## src/rtl/axis_packet_mux_n.sv

```systemverilog
// N-input AXI-Stream packet multiplexer. It forwards whole packets from one granted input,
// chosen by a config-selected or round-robin arbiter, through a 2-entry registered skid buffer.
module axis_packet_mux_n #(
    parameter int NUM_CH              = 4,
    parameter int DATA_WIDTH_IN_BYTES = 4,
    parameter int ARB_MODE            = 0,
    localparam int DW                 = 8 * DATA_WIDTH_IN_BYTES,
    localparam int CH_W               = $clog2(NUM_CH)
) (
    input  logic                   ACLK,
    input  logic                   ARESETn,
    input  logic [7:0]             s_axis_tdata_sel,
    input  logic                   s_axis_tvalid_sel,
    output logic                   s_axis_tready_sel,
    input  logic [NUM_CH*DW-1:0]   s_axis_tdata,
    input  logic [NUM_CH-1:0]      s_axis_tvalid,
    input  logic [NUM_CH-1:0]      s_axis_tlast,
    output logic [NUM_CH-1:0]      s_axis_tready,
    output logic [DW-1:0]          m_axis_tdata,
    output logic                   m_axis_tvalid,
    output logic                   m_axis_tlast,
    input  logic                   m_axis_tready,
    output logic                   RDY,
    output logic                   busy,
    output logic [CH_W-1:0]        active_ch
);

    localparam logic [0:0]    ST_IDLE    = 1'b0;
    localparam logic [0:0]    ST_PASS    = 1'b1;
    localparam logic [7:0]    NUM_CH_SEL = 8'(NUM_CH);
    localparam logic [CH_W:0] NUM_CH_RR  = (CH_W+1)'(NUM_CH);

    logic [0:0]        r_state;
    logic [0:0]        w_state_next;
    logic [7:0]        r_select;
    logic [7:0]        w_select_next;
    logic              r_pend_valid;
    logic              w_pend_valid_next;
    logic [7:0]        r_pend_sel;
    logic [7:0]        w_pend_sel_next;
    logic              r_tready_sel;
    logic              r_rdy;
    logic [CH_W-1:0]   r_grant;
    logic [CH_W-1:0]   w_grant_next;
    logic [NUM_CH-1:0] r_s_tready;
    logic [NUM_CH-1:0] w_s_tready_next;
    logic [DW-1:0]     r_skid_data0;
    logic [DW-1:0]     r_skid_data1;
    logic              r_skid_last0;
    logic              r_skid_last1;
    logic [1:0]        r_skid_valid;
    logic [1:0]        w_skid_valid_next;

    logic [DW-1:0]     w_ch_data [NUM_CH];
    logic [CH_W-1:0]   w_sel_ch;
    logic              w_sel_ok;
    logic              w_in_fire;
    logic              w_in_last;
    logic [DW-1:0]     w_in_data;
    logic              w_out_fire;
    logic              w_rr_found;
    logic [CH_W-1:0]   w_rr_ch;
    logic [CH_W:0]     w_rr_sum;

    for (genvar gi = 0; gi < NUM_CH; gi++) begin : g_ch_data
        assign w_ch_data[gi] = s_axis_tdata[gi*DW +: DW];
    end

    // The range test guards the one cycle where select has just changed but RDY has not caught up.
    assign w_sel_ch   = r_select[CH_W-1:0];
    assign w_sel_ok   = r_rdy && (r_select < NUM_CH_SEL);
    assign w_in_fire  = |(r_s_tready & s_axis_tvalid);
    assign w_in_last  = s_axis_tlast[r_grant];
    assign w_in_data  = w_ch_data[r_grant];
    assign w_out_fire = r_skid_valid[0] && m_axis_tready;

    // Scan from the farthest candidate to the nearest so the nearest valid channel wins.
    always_comb begin
        w_rr_found = 1'b0;
        w_rr_ch    = r_grant;
        w_rr_sum   = '0;
        for (int i = NUM_CH; i >= 1; i--) begin
            w_rr_sum = {1'b0, r_grant} + (CH_W+1)'(i);
            if (w_rr_sum >= NUM_CH_RR) begin
                w_rr_sum = w_rr_sum - NUM_CH_RR;
            end
            if (s_axis_tvalid[w_rr_sum[CH_W-1:0]]) begin
                w_rr_found = 1'b1;
                w_rr_ch    = w_rr_sum[CH_W-1:0];
            end
        end
    end

    always_comb begin
        w_state_next      = r_state;
        w_select_next     = r_select;
        w_grant_next      = r_grant;
        w_pend_valid_next = r_pend_valid;
        w_pend_sel_next   = r_pend_sel;
        if (ARB_MODE == 0 && s_axis_tvalid_sel && r_tready_sel) begin
            w_pend_valid_next = 1'b1;
            w_pend_sel_next   = s_axis_tdata_sel;
        end
        case (r_state)
            ST_IDLE: begin
                if (ARB_MODE == 0) begin
                    if (r_pend_valid) begin
                        w_select_next     = r_pend_sel;
                        w_pend_valid_next = 1'b0;
                    end else if (w_sel_ok && s_axis_tvalid[w_sel_ch]) begin
                        w_grant_next = w_sel_ch;
                        w_state_next = ST_PASS;
                    end
                end else if (w_rr_found) begin
                    w_grant_next = w_rr_ch;
                    w_state_next = ST_PASS;
                end
            end
            default: begin
                if (w_in_fire && w_in_last) begin
                    w_state_next = ST_IDLE;
                end
            end
        endcase
    end

    // Input ready is registered, so it is derived from the occupancy the skid will have next cycle.
    always_comb begin
        w_skid_valid_next = r_skid_valid;
        case ({w_in_fire, w_out_fire})
            2'b10: begin
                if (r_skid_valid[0]) begin
                    w_skid_valid_next[1] = 1'b1;
                end else begin
                    w_skid_valid_next[0] = 1'b1;
                end
            end
            2'b01:   w_skid_valid_next = {1'b0, r_skid_valid[1]};
            default: w_skid_valid_next = r_skid_valid;
        endcase
        w_s_tready_next = '0;
        if (w_state_next == ST_PASS && !(&w_skid_valid_next)) begin
            w_s_tready_next[w_grant_next] = 1'b1;
        end
    end

    always_ff @(posedge ACLK or negedge ARESETn) begin
        if (!ARESETn) begin
            r_state      <= ST_IDLE;
            r_select     <= '0;
            r_pend_valid <= 1'b0;
            r_pend_sel   <= '0;
            r_tready_sel <= 1'b0;
            r_rdy        <= 1'b1;
            r_grant      <= '0;
            r_s_tready   <= '0;
            r_skid_data0 <= '0;
            r_skid_data1 <= '0;
            r_skid_last0 <= 1'b0;
            r_skid_last1 <= 1'b0;
            r_skid_valid <= '0;
        end else begin
            r_state      <= w_state_next;
            r_select     <= w_select_next;
            r_pend_valid <= w_pend_valid_next;
            r_pend_sel   <= w_pend_sel_next;
            r_tready_sel <= (ARB_MODE != 0) ? 1'b1 : !w_pend_valid_next;
            r_rdy        <= (ARB_MODE != 0) ? 1'b1 : (r_select < NUM_CH_SEL);
            r_grant      <= w_grant_next;
            r_s_tready   <= w_s_tready_next;
            r_skid_valid <= w_skid_valid_next;
            if (w_in_fire) begin
                if (w_out_fire && r_skid_valid[1]) begin
                    r_skid_data0 <= r_skid_data1;
                    r_skid_last0 <= r_skid_last1;
                    r_skid_data1 <= w_in_data;
                    r_skid_last1 <= w_in_last;
                end else if (w_out_fire || !r_skid_valid[0]) begin
                    r_skid_data0 <= w_in_data;
                    r_skid_last0 <= w_in_last;
                end else begin
                    r_skid_data1 <= w_in_data;
                    r_skid_last1 <= w_in_last;
                end
            end else if (w_out_fire) begin
                r_skid_data0 <= r_skid_data1;
                r_skid_last0 <= r_skid_last1;
            end
        end
    end

    assign s_axis_tready_sel = r_tready_sel;
    assign s_axis_tready     = r_s_tready;
    assign m_axis_tdata      = r_skid_data0;
    assign m_axis_tvalid     = r_skid_valid[0];
    assign m_axis_tlast      = r_skid_last0;
    assign RDY               = r_rdy;
    assign busy              = (r_state == ST_PASS);
    assign active_ch         = r_grant;

endmodule

```

## config.mk

```make
export PLATFORM = asap7
export DESIGN_NAME = axis_packet_mux_n
export DESIGN_NICKNAME = d
export VERILOG_FILES = /design/src/rtl/axis_packet_mux_n.sv
export SDC_FILE = /design/constraint.sdc
export NUM_CORES = 1
export LEC_CHECK = 0
export ABC_CLOCK_PERIOD_IN_PS = 220
export BUFFER_PORTS_ARGS = -buffer_cell BUFx2_ASAP7_75t_R
export CAP_MARGIN = 20
export CORE_MARGIN = 1.5
export CORE_UTILIZATION = 45
export CORNER = BC
export CTS_BUF_LIST = BUFx8_ASAP7_75t_R
export CTS_CLUSTER_SIZE = 14
export DETAILED_ROUTE_END_ITERATION = 8
export PLACE_DENSITY = 0.78
export SYNTH_ARGS = -nofsm -noshare
export SYNTH_HDL_FRONTEND = slang
export SYNTH_SLANG_ARGS = --single-unit
```

## constraint.sdc

```tcl
# times in ps, capacitances in fF
create_clock -name ACLK -period 220 [get_ports ACLK]
set_input_delay 22 -clock ACLK [delete_from_list [all_inputs] [get_ports ACLK]]
set_output_delay 22 -clock ACLK [all_outputs]
set_load 2 [all_outputs]
```

---- After elaboration in Yosys (flattened, before gate mapping) ----
Index checks and enable logic that the tools add are counted.
word-level totals
  input port bits ......................... 148
  register bits ........................... 94
  output and inout port bits .............. 43
  logic and storage cells ................. 78
cells by class
  bitwise gates (word level) .............. 3
  muxes and demuxes ....................... 34
  reduce and logical (&&, ||, !) cells .... 18
  order comparisons ....................... 6
  equal/unequal tests ..................... 4
operators by type and width
  operator                                                     count
  two-way mux 32 bit                                           8
  binary-select mux 32 bit (select 2 bit)                      1
  two-way mux 1 bit                                            17
  less-than comparator 2 x 3 -> 1 bit (second input constant)  3
  logical AND 1 bit                                            8
  less-than comparator 8 x 3 -> 1 bit (second input constant)  1
  AND reduction 2 bit                                          4
  two-way mux 2 bit                                            3
  AND 4 bit                                                    1
  binary-select mux 1 bit (select 2 bit)                       2
  two-way mux 4 bit                                            1
  one-hot mux 2 bit (2 select lines)                           1
  OR reduction 4 bit                                           1
  >= comparator 3 bit (second input constant)                  1
  logical NOT 1 bit                                            3
  != test 3 x 1 -> 1 bit (second input constant)               1
  NOT 2 -> 3 bit                                               1
  demux 1 bit (select 2 bit)                                   1
  equality test 2 x 1 -> 1 bit (second input constant)         1
  equality test 2 bit (second input constant)                  1
  >= comparator 2 x 1 -> 1 bit (second input constant)         1
  != test 2 bit (second input constant)                        1
  nonzero test 2 bit                                           1
  logical OR 1 bit                                             1
  NOT 1 bit                                                    1

---- Logic depth before layout (Yosys ltp) ----
Gate-level depths: netlist of run 1.
  word-level depth ........................ 11
  gate-level depth with buffers ........... 8
  depth with buffers taken out ............ 6

---- Worst setup path after synthesis of run 1 ----
OpenSTA, ideal clock, no wires.
  kind .................................... reg2reg
  start point ............................. register r_skid_valid[0]
  end point ............................... register r_skid_data0[10], in the netlist m_axis_tdata[10]
  data arrival time ....................... 170.1 ps
  stages on the path, launching flop included .. 8
  required time ........................... 205.3 ps
  buffers on the path ..................... 2
  setup time .............................. 14.7 ps
  setup slack ............................. 35.2 ps
  clock period less this slack ............ 184.8 ps
  path through ............................ DFFASRHQNx1 -> INVx2 -> AND3x1 -> AOI21x1 -> BUFx3 -> BUFx3 -> NOR2x1 -> OA31x2
on the way
  word-level cells in the longest chain between the ends .. 4
  elaborated cells on any way between the ends .. 9
  those cells by class .................... 1 x eq/ne; 2 x mux; 6 x reduce/logical
RTL lines
  item                                                                           line      text
  from (decl)                                                                    51        logic [1:0] r_skid_valid;
  from (signal assigned)                                                         171       r_skid_valid <= w_skid_valid_next;
  logical AND 1 bit or logical NOT 1 bit (tied branches)                         75, 178
  logical AND 1 bit or logical OR 1 bit (tied branches)                          173, 178
  != test 3 x 1 -> 1 bit (no source line) or two-way mux 32 bit (tied branches)  --
  AND reduction 2 bit (no source line) or two-way mux 32 bit (tied branches)     --
  to (signal assigned)                                                           174       r_skid_data0 <= r_skid_data1;
  to (signal assigned)                                                           179       r_skid_data0 <= w_in_data;
  to (signal assigned)                                                           186       r_skid_data0 <= r_skid_data1;
  to (decl)                                                                      47        logic [DW-1:0] r_skid_data0;
Parallel ways exist; a longest one is shown, timed or not.
A chain may end at the register's enable or synchronous reset.

---- Final worst setup path of run 1 ----
  start point ............................. register r_s_tready[1], in the netlist s_axis_tready[1]
  end point ............................... register r_skid_data0[24], in the netlist m_axis_tdata[24]
on the way
  word-level cells in the longest chain between the ends .. 4
  elaborated cells on any way between the ends .. 6
  those cells by class .................... 1 x eq/ne; 1 x mux; 1 x bitwise; 3 x reduce/logical
RTL lines
  item                                                                           line  text
  from (decl)                                                                    45    logic [NUM_CH-1:0] r_s_tready;
  from (signal assigned)                                                         170   r_s_tready <= w_s_tready_next;
  AND 4 bit *                                                                    72    assign w_in_fire = |(r_s_tready & s_axis_tvalid);
  OR reduction 4 bit *                                                           72
  != test 3 x 1 -> 1 bit (no source line) or nonzero test 2 bit (tied branches)  --
  AND reduction 2 bit (no source line)                                           --
Every way passes the cells marked *; elsewhere a longest branch is shown, timed or not.

==> results of run 1 <==
layout by cell type (no fill, tap or decap), types with 11 or more instances in the layout:
cell,count
DFFASRHQNx1,94
AND2x2,39
NOR2x1,75
INVx1,109
OA31x2,33
BUFx6f,11
BUFx3,15
OA21x2,34
NAND2x1,136
BUFx2,201
TIEHIx1,94
OA211x2,66
how the worst min path moves through the flow:
| stage | startpoint | slack, ps | endpoint |
|---|---|---|---|
| 3_3_place_gp | s_axis_tdata_sel[1] | 37 | r_pend_sel[1]$_DFFE_PN0P_ |
| 3_5_place_dp | s_axis_tdata_sel[4] | 37 | r_pend_sel[4]$_DFFE_PN0P_ |
| 6_report | s_axis_tdata_sel[1] | 2 | r_pend_sel[1]$_DFFE_PN0P_ |
| 4_1_cts | s_axis_tdata_sel[4] | 0.7 | r_pend_sel[4]$_DFFE_PN0P_ |
| 2_1_floorplan | ARESETn | -4 | RDY$_DFF_PN1_ |
| 5_1_grt | s_axis_tdata_sel[1] | 0.2 | r_pend_sel[1]$_DFFE_PN0P_ |
through the flow:
step	cell area (um^2)	utilization (%)	instances
5_1_grt	115	57.6	1083
3_5_place_dp	111	55.7	1056
6_report	115	57.6	1083
4_1_cts	115	57.6	1081
3_3_place_gp	111	55.7	1056
2_1_floorplan	95.0	-	780
cell families after synthesis:
family,after synthesis,synth area share [%]
and+or+nand+nor,268,26.3
AOI/OAI and AO/OA,164,24.6
buffers and inverters,159,9.73
DFF,94,39.2
adders and majority gates,1,0.144
other,1,0.0481
area by class of cell:
cell class,count,area (um^2)
clock inverter,7,1.41
inverter,115,5.15
timing repair buffer,227,17.6
tie,94,4.11
clock buffer,9,1.57
sequential,94,35.6
tap,104,3.03
fill,1069,84.5
multi-input combinational,433,46.4
flip-flops by register name, indices dropped and copies added, names as in the netlist:
name,flops
m_axis_tdata,32
r_skid_data1,32
r_pend_sel,8
r_select,8
s_axis_tready,4
active_ch,2
r_skid_valid,2
RDY,1
busy,1
m_axis_tlast,1
r_pend_valid,1
r_skid_last1,1
s_axis_tready_sel,1
worst reg2reg max path: cells and delay by family, from the launching register on:
| family | cells | stage delay, ps |
|---|---|---|
| DFF | 1 | 44 |
| AOI/OAI and AO/OA | 3 | 100 |
| buffers and inverters | 2 | 40 |
power by group through the flow:
stage	logic [uW]	registers (uW)	clock network [uW]
2_1_floorplan	966	1200	0
3_3_place_gp	1190	1220	0
3_5_place_dp	1200	1220	0
4_1_cts	1210	1210	489
5_1_grt	1260	1220	508
6_report	1200	1200	479
metal layers:
metal	track usage [%]	vias up	wire, um
M1	-	2681	-
M2	17.5	3467	732
M3	14.7	373	890
M4	3.26	117	209
M5	3.70	0	129
M6	0	0	0
M7	0	-	0
==> results.yml, run 1 <==
status:
  status: "finished clean"
yosys:
  async_flop_share_pct: 100
  ys_ff_latch: 94
  synth_top_area_share_pct: 39.2
  synth_commonest_cells: "NAND2x1 (136), INVx1 (109), DFFASRHQNx1 (94)"
  yosys-top-cells-area: "DFFASRHQNx1 (39%), NAND2x1 (13%), OA211x2 (8.5%)"
  synth_most_common_cell: "NAND2x1"
  synthFlopType: "DFFASRHQNx1"
  synth.distinct_cells: 30
  synth_cells: 687
  synth_area_um2: 90.9
  yosys_warnings: 1
  ys_seq_area_share_pct: 39.2
  synth.avg_cell_area_um2: 0.132
  yosysTopAreaCell: "DFFASRHQNx1"
critical_path:
  path_cells: "INVx2, AOI22x1, AO31x2, BUFx3, OA31x2"
  rrSetupSlack_ps: 23
  path_buf_inv: 2
  crit_start: "s_axis_tready[1]$_DFF_PN0_"
  cp.required_ps: 249
  cp_slowest_stage_delay_ps: 44
  crit_path_end_kind: "register"
  worst_r2r_endpoint: "m_axis_tdata[24]$_DFFE_PN0P_"
  crit-reg2reg-launch: "s_axis_tready[1]$_DFF_PN0_"
  cp_num_cells: 5
  path_class: "reg -> reg"
  endpoint: "m_axis_tdata[24]$_DFFE_PN0P_"
  crit_slowest_cell: "DFFASRHQNx1"
  path_delay_family: "compound AO/OA/AOI/OAI gates"
  cp.arrival_ps: 226
  rr_worst_depth: 5
  startpoint_type: "register"
  critPathMaxFanout: 26
route:
  vias_per_cell: 6.13
  drt_pass1_iterations: 4
  routed_wl_mm: 1.96
  drtIter0Drc: 121
  ant_nets: 0
  vias: 6638
  drc: 0
  wire_per_inst_um: 1.81
floorplan:
  fp.dieH_um: 17.2
  initial_core_util_pct: 45.6
  die_x_um: 17.2
  die_area_um2: 296
  core_um2: 199
  io-pin-count: 191
  rows: 52
clocking:
  cts_max_level: 3
  cts_resized: 0
  numCtsBuffers: 9
  cts_hold_buf: 9
  root_buffer: "BUFx8"
  tritoncts: "done"
  path_clk_slew_ps: 16
  numClockSinks: 94
  cts_setup_buffers: 0
  clk_latency_ps: 42
  clock_path_buffers: 2
placement:
  place_ws_ps: 29.4
  gp_congestion: 0.558
  detailed_place_hpwl_mm: 1.53
  port_buffers: 190
timing:
  max_freq_mhz: 5080
  finalCriticalPeriod_ps: 197
  setup_tns_ps: 0
  finalCritPeriodShare_pct: 89.5
  clock_skew_ps: 3.41
  hold_viol_final: 0
  whs_ps: 2.29
  final_max_slew_viol_count: 0
  slew_headroom_pct: 68.0
  rsz0062_at_grt: "no"
  postLayoutSetupSlackWorst_ps: 23.1
  tightest_slew_ps: 103
  setup-violations-final: 0
finish:
  antenna_cells: 0
  drive_above_1_share_pct: 44.5
  nNetsFinal: 1122
  area_delta_synth_final_pct: 26.4
pwr:
  powerDensity_nw_per_um2: 25100
  seqPwrFrac_pct: 41.7
  p_clk_share_pct: 16.6
  power_frac_comb_pct: 41.6
  finalPower_uw: 2880
  leakagePower_uw: 0.0627
  internal_power_uw: 1860
  p_sw_share_pct: 35.6
  peakVddDrop_uv: 6120
  p_sw_uw: 1030
grt:
  grt_pass1_vias: 6313
  track_usage_pct: 7.93
  grt_max_degree: 37
  global_route.overflow_total: 0
  grt_first_pass_wirelength_mm: 3.11
min_path:
  holdPathStages: 3
  hp-class: "in -> reg"
job:
  cap_violations: 0
Note: power is estimated with default switching activity, not from simulation.
==> inputs of run 2 (changes only) <==
Settings changed: REMOVE_ABC_BUFFERS set to 1.
==> results.yml, run 2 (synthesis results as in run 1) <==
status:
  status: "finished clean"
route:
  ant_nets: 0
  drtIter0Drc: 171
  routed_wl_mm: 1.92
  vias_per_cell: 6.18
  vias: 6675
  drt_pass1_iterations: 4
  drc: 0
  wire_per_inst_um: 1.77
floorplan:
  initial_core_util_pct: 45.6
  fp.dieH_um: 17.2
  die_area_um2: 296
  io-pin-count: 191
  die_x_um: 17.2
  rows: 52
  core_um2: 199
finish:
  fillers: 1081
  antenna_cells: 0
  final_util_pct: 57.1
  layout_common_cells: "BUFx2 (200), NAND2x1 (136), INVx1 (109), DFFASRHQNx1 (94), TIEHIx1 (94)"
  final_common_cell: "BUFx2"
  area_delta_synth_final_pct: 25.2
  multiInputGateArea_um2: 46.4
  regArea_um2: 35.6
  nNetsFinal: 1119
  drive_above_1_share_pct: 44.4
critical_path:
  cp.arrival_ps: 232
  cp_slowest_stage_delay_ps: 55
  path_cells: "AO21x1, AO21x2, BUFx6f, NAND2x1, OA21x2"
  startpoint_type: "register"
  path_delay_family: "compound AO/OA/AOI/OAI gates"
  critPathMaxFanout: 29
  crit_path_end_kind: "register"
  crit_slowest_cell: "DFFASRHQNx1"
  cp.required_ps: 248
  path_class: "reg -> reg"
  path_buf_inv: 1
timing:
  finalCritPeriodShare_pct: 92.7
  slew_headroom_pct: 64.6
  hold_viol_final: 0
  max_freq_mhz: 4900
  rsz0062_at_grt: "no"
  setup-violations-final: 0
  finalCriticalPeriod_ps: 204
  postLayoutSetupSlackWorst_ps: 16.0
  clock_skew_ps: 2.81
  tightest_slew_ps: 113
  final_max_slew_viol_count: 0
grt:
  track_usage_pct: 7.78
  grt_max_degree: 46
  grt_pass1_vias: 6228
  global_route.overflow_total: 0
  grt_first_pass_wirelength_mm: 3.04
pwr:
  leakagePower_uw: 0.0621
  peakVddDrop_uv: 7380
  powerDensity_nw_per_um2: 25000
clocking:
  clock_path_buffers: 2
  clk_latency_ps: 42
  numClockSinks: 94
  numCtsBuffers: 9
  root_buffer: "BUFx8"
  tritoncts: "done"
  cts_max_level: 3
  path_clk_slew_ps: 15
job:
  cap_violations: 0
placement:
  port_buffers: 190
  place_ws_ps: 28.1
  gp_congestion: 0.546
  detailed_place_hpwl_mm: 1.49
min_path:
  hp-class: "in -> reg"
-- run 2: cell type report --
cell class	count	share of cell area [%]
Clock inverter	7	0.692
Multi-Input combinational cell	433	40.8
Clock buffer	9	1.38
Inverter	115	4.52
Tap cell	104	2.66
Sequential cell	94	31.3
Timing Repair Buffer	224	15.1
Tie cell	94	3.61
-- run 2: what timing repair did --
| item | in CTS | in global routing |
|---|---|---|
| hold buffers | 10 | 0 |
| gates resized for setup | 0 | 0 |
| setup buffers | 0 | 0 |
| endpoints found under the setup margin | 0 | 0 |
| endpoints found under the hold margin | 18 | 0 |
-- run 2: worst paths after layout --
kind | start | endpoint | slack (ps) | cells after the start
max | r_skid_valid[0]$_DFF_PN0_ | r_skid_data1[6]$_DFFE_PN0P_ | 16 | 5
min | s_axis_tdata_sel[4] | r_pend_sel[4]$_DFFE_PN0P_ | 3 | 3
max reg2reg | r_skid_valid[0]$_DFF_PN0_ | r_skid_data1[6]$_DFFE_PN0P_ | 16 | 5
min reg2reg | r_select[2]$_DFFE_PN0P_ | r_select[2]$_DFFE_PN0P_ | 39 | 1
max in group asynchronous | ARESETn | r_skid_data1[12]$_DFFE_PN0P_ | 170 | 3
min in group asynchronous | ARESETn | s_axis_tready[0]$_DFF_PN0_ | 9 | 3
-- run 2: metal layers --
metal | part of all wire (%) | GRT usage (%) | vias up | wire [um]
M4 | 11 | 2.73 | 111 | 203
M2 | 38 | 17.7 | 3502 | 732
M6 | 0 | 0 | 0 | 0
M7 | 0 | 0 | - | 0
M1 | - | - | 2675 | -
M5 | 6.4 | 3.78 | 0 | 122
M3 | 45 | 14.2 | 387 | 857
-- run 2: where the power goes --
group / internal [uW] / total, uW / leakage, uW / switching [uW]
combinational: 635 / 1200 / 0.0487 / 562
clock: 204 / 447 / 0.00179 / 242
sequential: 1000 / 1200 / 0.0116 / 199
total: 1840 / 2840 / 0.0621 / 1000
-- run 2: stage by stage --
| stage | hold slack, ps | instances | cell area [um^2] | total power (uW) | setup TNS, ps |
|---|---|---|---|---|---|
| floorplan | -3.79 | 736 | 91.3 | 2170 | -15907 |
| global placement | 26.5 | 1054 | 111 | 2400 | 0 |
| detailed placement | 26.4 | 1054 | 111 | 2420 | 0 |
| CTS | 0.903 | 1080 | 114 | 2860 | 0 |
| global route | 0.731 | 1080 | 114 | 2950 | 0 |
| finish | 3.48 | 1080 | 114 | 2840 | 0 |
-- run 2: worst min-delay path: cells and delay by family --
family          cells  cell delay (ps)
buf+inv             2               23
compound gates      1               14
==> inputs of run 3 (changes only) <==
Settings changed: ABC_CLOCK_PERIOD_IN_PS 220 to 169, PLACE_DENSITY 0.78 to 0.8.
Clock period 220 ps to 169 ps, I/O delays scaled along.
==> results.yml, run 3 (synthesis results as in run 1) <==
route:
  m4WireLength_um: 216
  drt_pass1_iterations: 4
  vias: 7001
  vias_per_cell: 6.15
  wire_per_inst_um: 1.81
  routed_wl_mm: 2.06
  wl_m2_um: 746
  dr_wl_m3_um: 952
  drtIter0Drc: 164
  drc: 0
  ant_nets: 0
clocking:
  numClockSinks: 94
  tritoncts: "done"
  path_clk_slew_ps: 15
  clock_path_buffers: 2
  clk_latency_ps: 45
  root_buffer: "BUFx8"
  numCtsBuffers: 9
  cts_max_level: 3
grt:
  grt_first_pass_wirelength_mm: 3.28
  track_usage_pct: 8.37
  grtUsagem4_pct: 2.63
  grt_use_m2_pct: 18.2
  global_route.overflow_total: 0
  top_usage_layer: "M2"
  m3_usage_pct: 16.3
  grt_max_degree: 54
  grt_pass1_vias: 6739
critical_path:
  startpoint_type: "register"
  rrSetupSlack_ps: -19
  crit_slowest_cell: "DFFASRHQNx1"
  critPathMaxFanout: 11
  cp_slowest_stage_delay_ps: 46
  cp.required_ps: 197
  rr_worst_depth: 6
  crit_start: "active_ch[1]$_DFF_PN0_"
  cp.arrival_ps: 216
  crit_path_end_kind: "register"
  crit-reg2reg-launch: "active_ch[1]$_DFF_PN0_"
  path_class: "reg -> reg"
  path_cells: "BUFx6f, NAND2x1, OA211x2, AO211x2, AO33x2, AND3x2"
status:
  status: "complete, but fails checks"
  violations: "setup timing"
finish:
  nNetsFinal: 1177
  area_delta_synth_final_pct: 33.4
  drive_above_1_share_pct: 48.3
  finalInstanceArea_um2: 121
  final_util_pct: 60.9
  final_common_cell: "BUFx2"
  finalNonFillerCells: 1138
  layout_common_cells: "BUFx2 (209), NAND2x1 (131), INVx1 (107), DFFASRHQNx1 (94), TIEHIx1 (94)"
  antenna_cells: 0
placement:
  gp_congestion: 0.555
  place_inst: 1090
  port_buffers: 190
  detailed_place_hpwl_mm: 1.59
  detailed_place.area_um2: 115
timing:
  setup-violations-final: 71
  finalCriticalPeriod_ps: 188
  clock_skew_ps: 4.88
  hold_viol_final: 0
  setup_tns_ps: -788
  tightest_slew_ps: 73.8
  rsz0062_at_grt: "yes"
  max_freq_mhz: 5330
  finalCritPeriodShare_pct: 111
  slew_headroom_pct: 76.9
  postLayoutSetupSlackWorst_ps: -18.6
  final_max_slew_viol_count: 0
job:
  cap_violations: 0
floorplan:
  die_area_um2: 296
  initial_core_util_pct: 45.6
  core_um2: 199
  io-pin-count: 191
  die_x_um: 17.2
  fp.dieH_um: 17.2
  rows: 52
pwr:
  finalPower_uw: 3960
  powerDensity_nw_per_um2: 32600
  peakVddDrop_uv: 8320
  leakagePower_uw: 0.0703
min_path:
  hp-class: "in -> async"
## run 3: path summary, 6_finish.rpt
path	to
worst min register to register	r_select[2]$_DFFE_PN0P_
worst max-delay path	s_axis_tready[0]$_DFF_PN0_
max in group asynchronous	RDY$_DFF_PN1_
worst max register to register	s_axis_tready[0]$_DFF_PN0_
min in group ACLK	r_pend_sel[3]$_DFFE_PN0P_
worst min-delay path	busy$_DFF_PN0_
## run 3: critical path, delay by kind of cell, from the launching register on
family	cells	cell delay [ps]
DFF	1	46
and+or+nand+nor	2	32
AOI/OAI and AO/OA	3	70
buffers and inverters	1	21
## run 3: layout make-up
cell class / count / area (um^2)
tie: 94 / 4.11
clock inverter: 7 / 1.18
tap: 104 / 3.03
multi-input combinational: 433 / 46.8
inverter: 115 / 5.18
fill: 1071 / 78.0
timing repair buffer: 282 / 23.8
sequential: 94 / 35.6
clock buffer: 9 / 1.57
## run 3: routing by layer
metal  vias up  part of all wire [%]
M7           -                     0
M6           0                     0
M5           0                   6.8
M4         115                    11
M3         418                    46
M2        3677                    36
M1        2791                     -
## run 3: what timing repair did
action                     4_1_cts  5_1_grt
setup endpoints to repair       70       74
hold buffers                    19        0
setup buffers                    6        4
resized for setup               21        6
pin swaps                        6        5
hold endpoints to repair        22        0
gates cloned                     4        0
## run 3: where the power goes
group / switching [uW] / leakage [uW] / internal, uW
Sequential: 259 / 0.0116 / 1300
Clock: 348 / 0.00199 / 278
Combinational: 787 / 0.0568 / 982
## run 3: per-stage QoR
stage / setup WS, ps / hold WS [ps]
2_1_floorplan: -307 / -8.89
3_3_place_gp: -12.9 / 25.6
3_5_place_dp: -16.1 / 25.4
4_1_cts: -17.3 / 3.24
5_1_grt: -23.7 / 3.41
6_report: -18.6 / 2.94
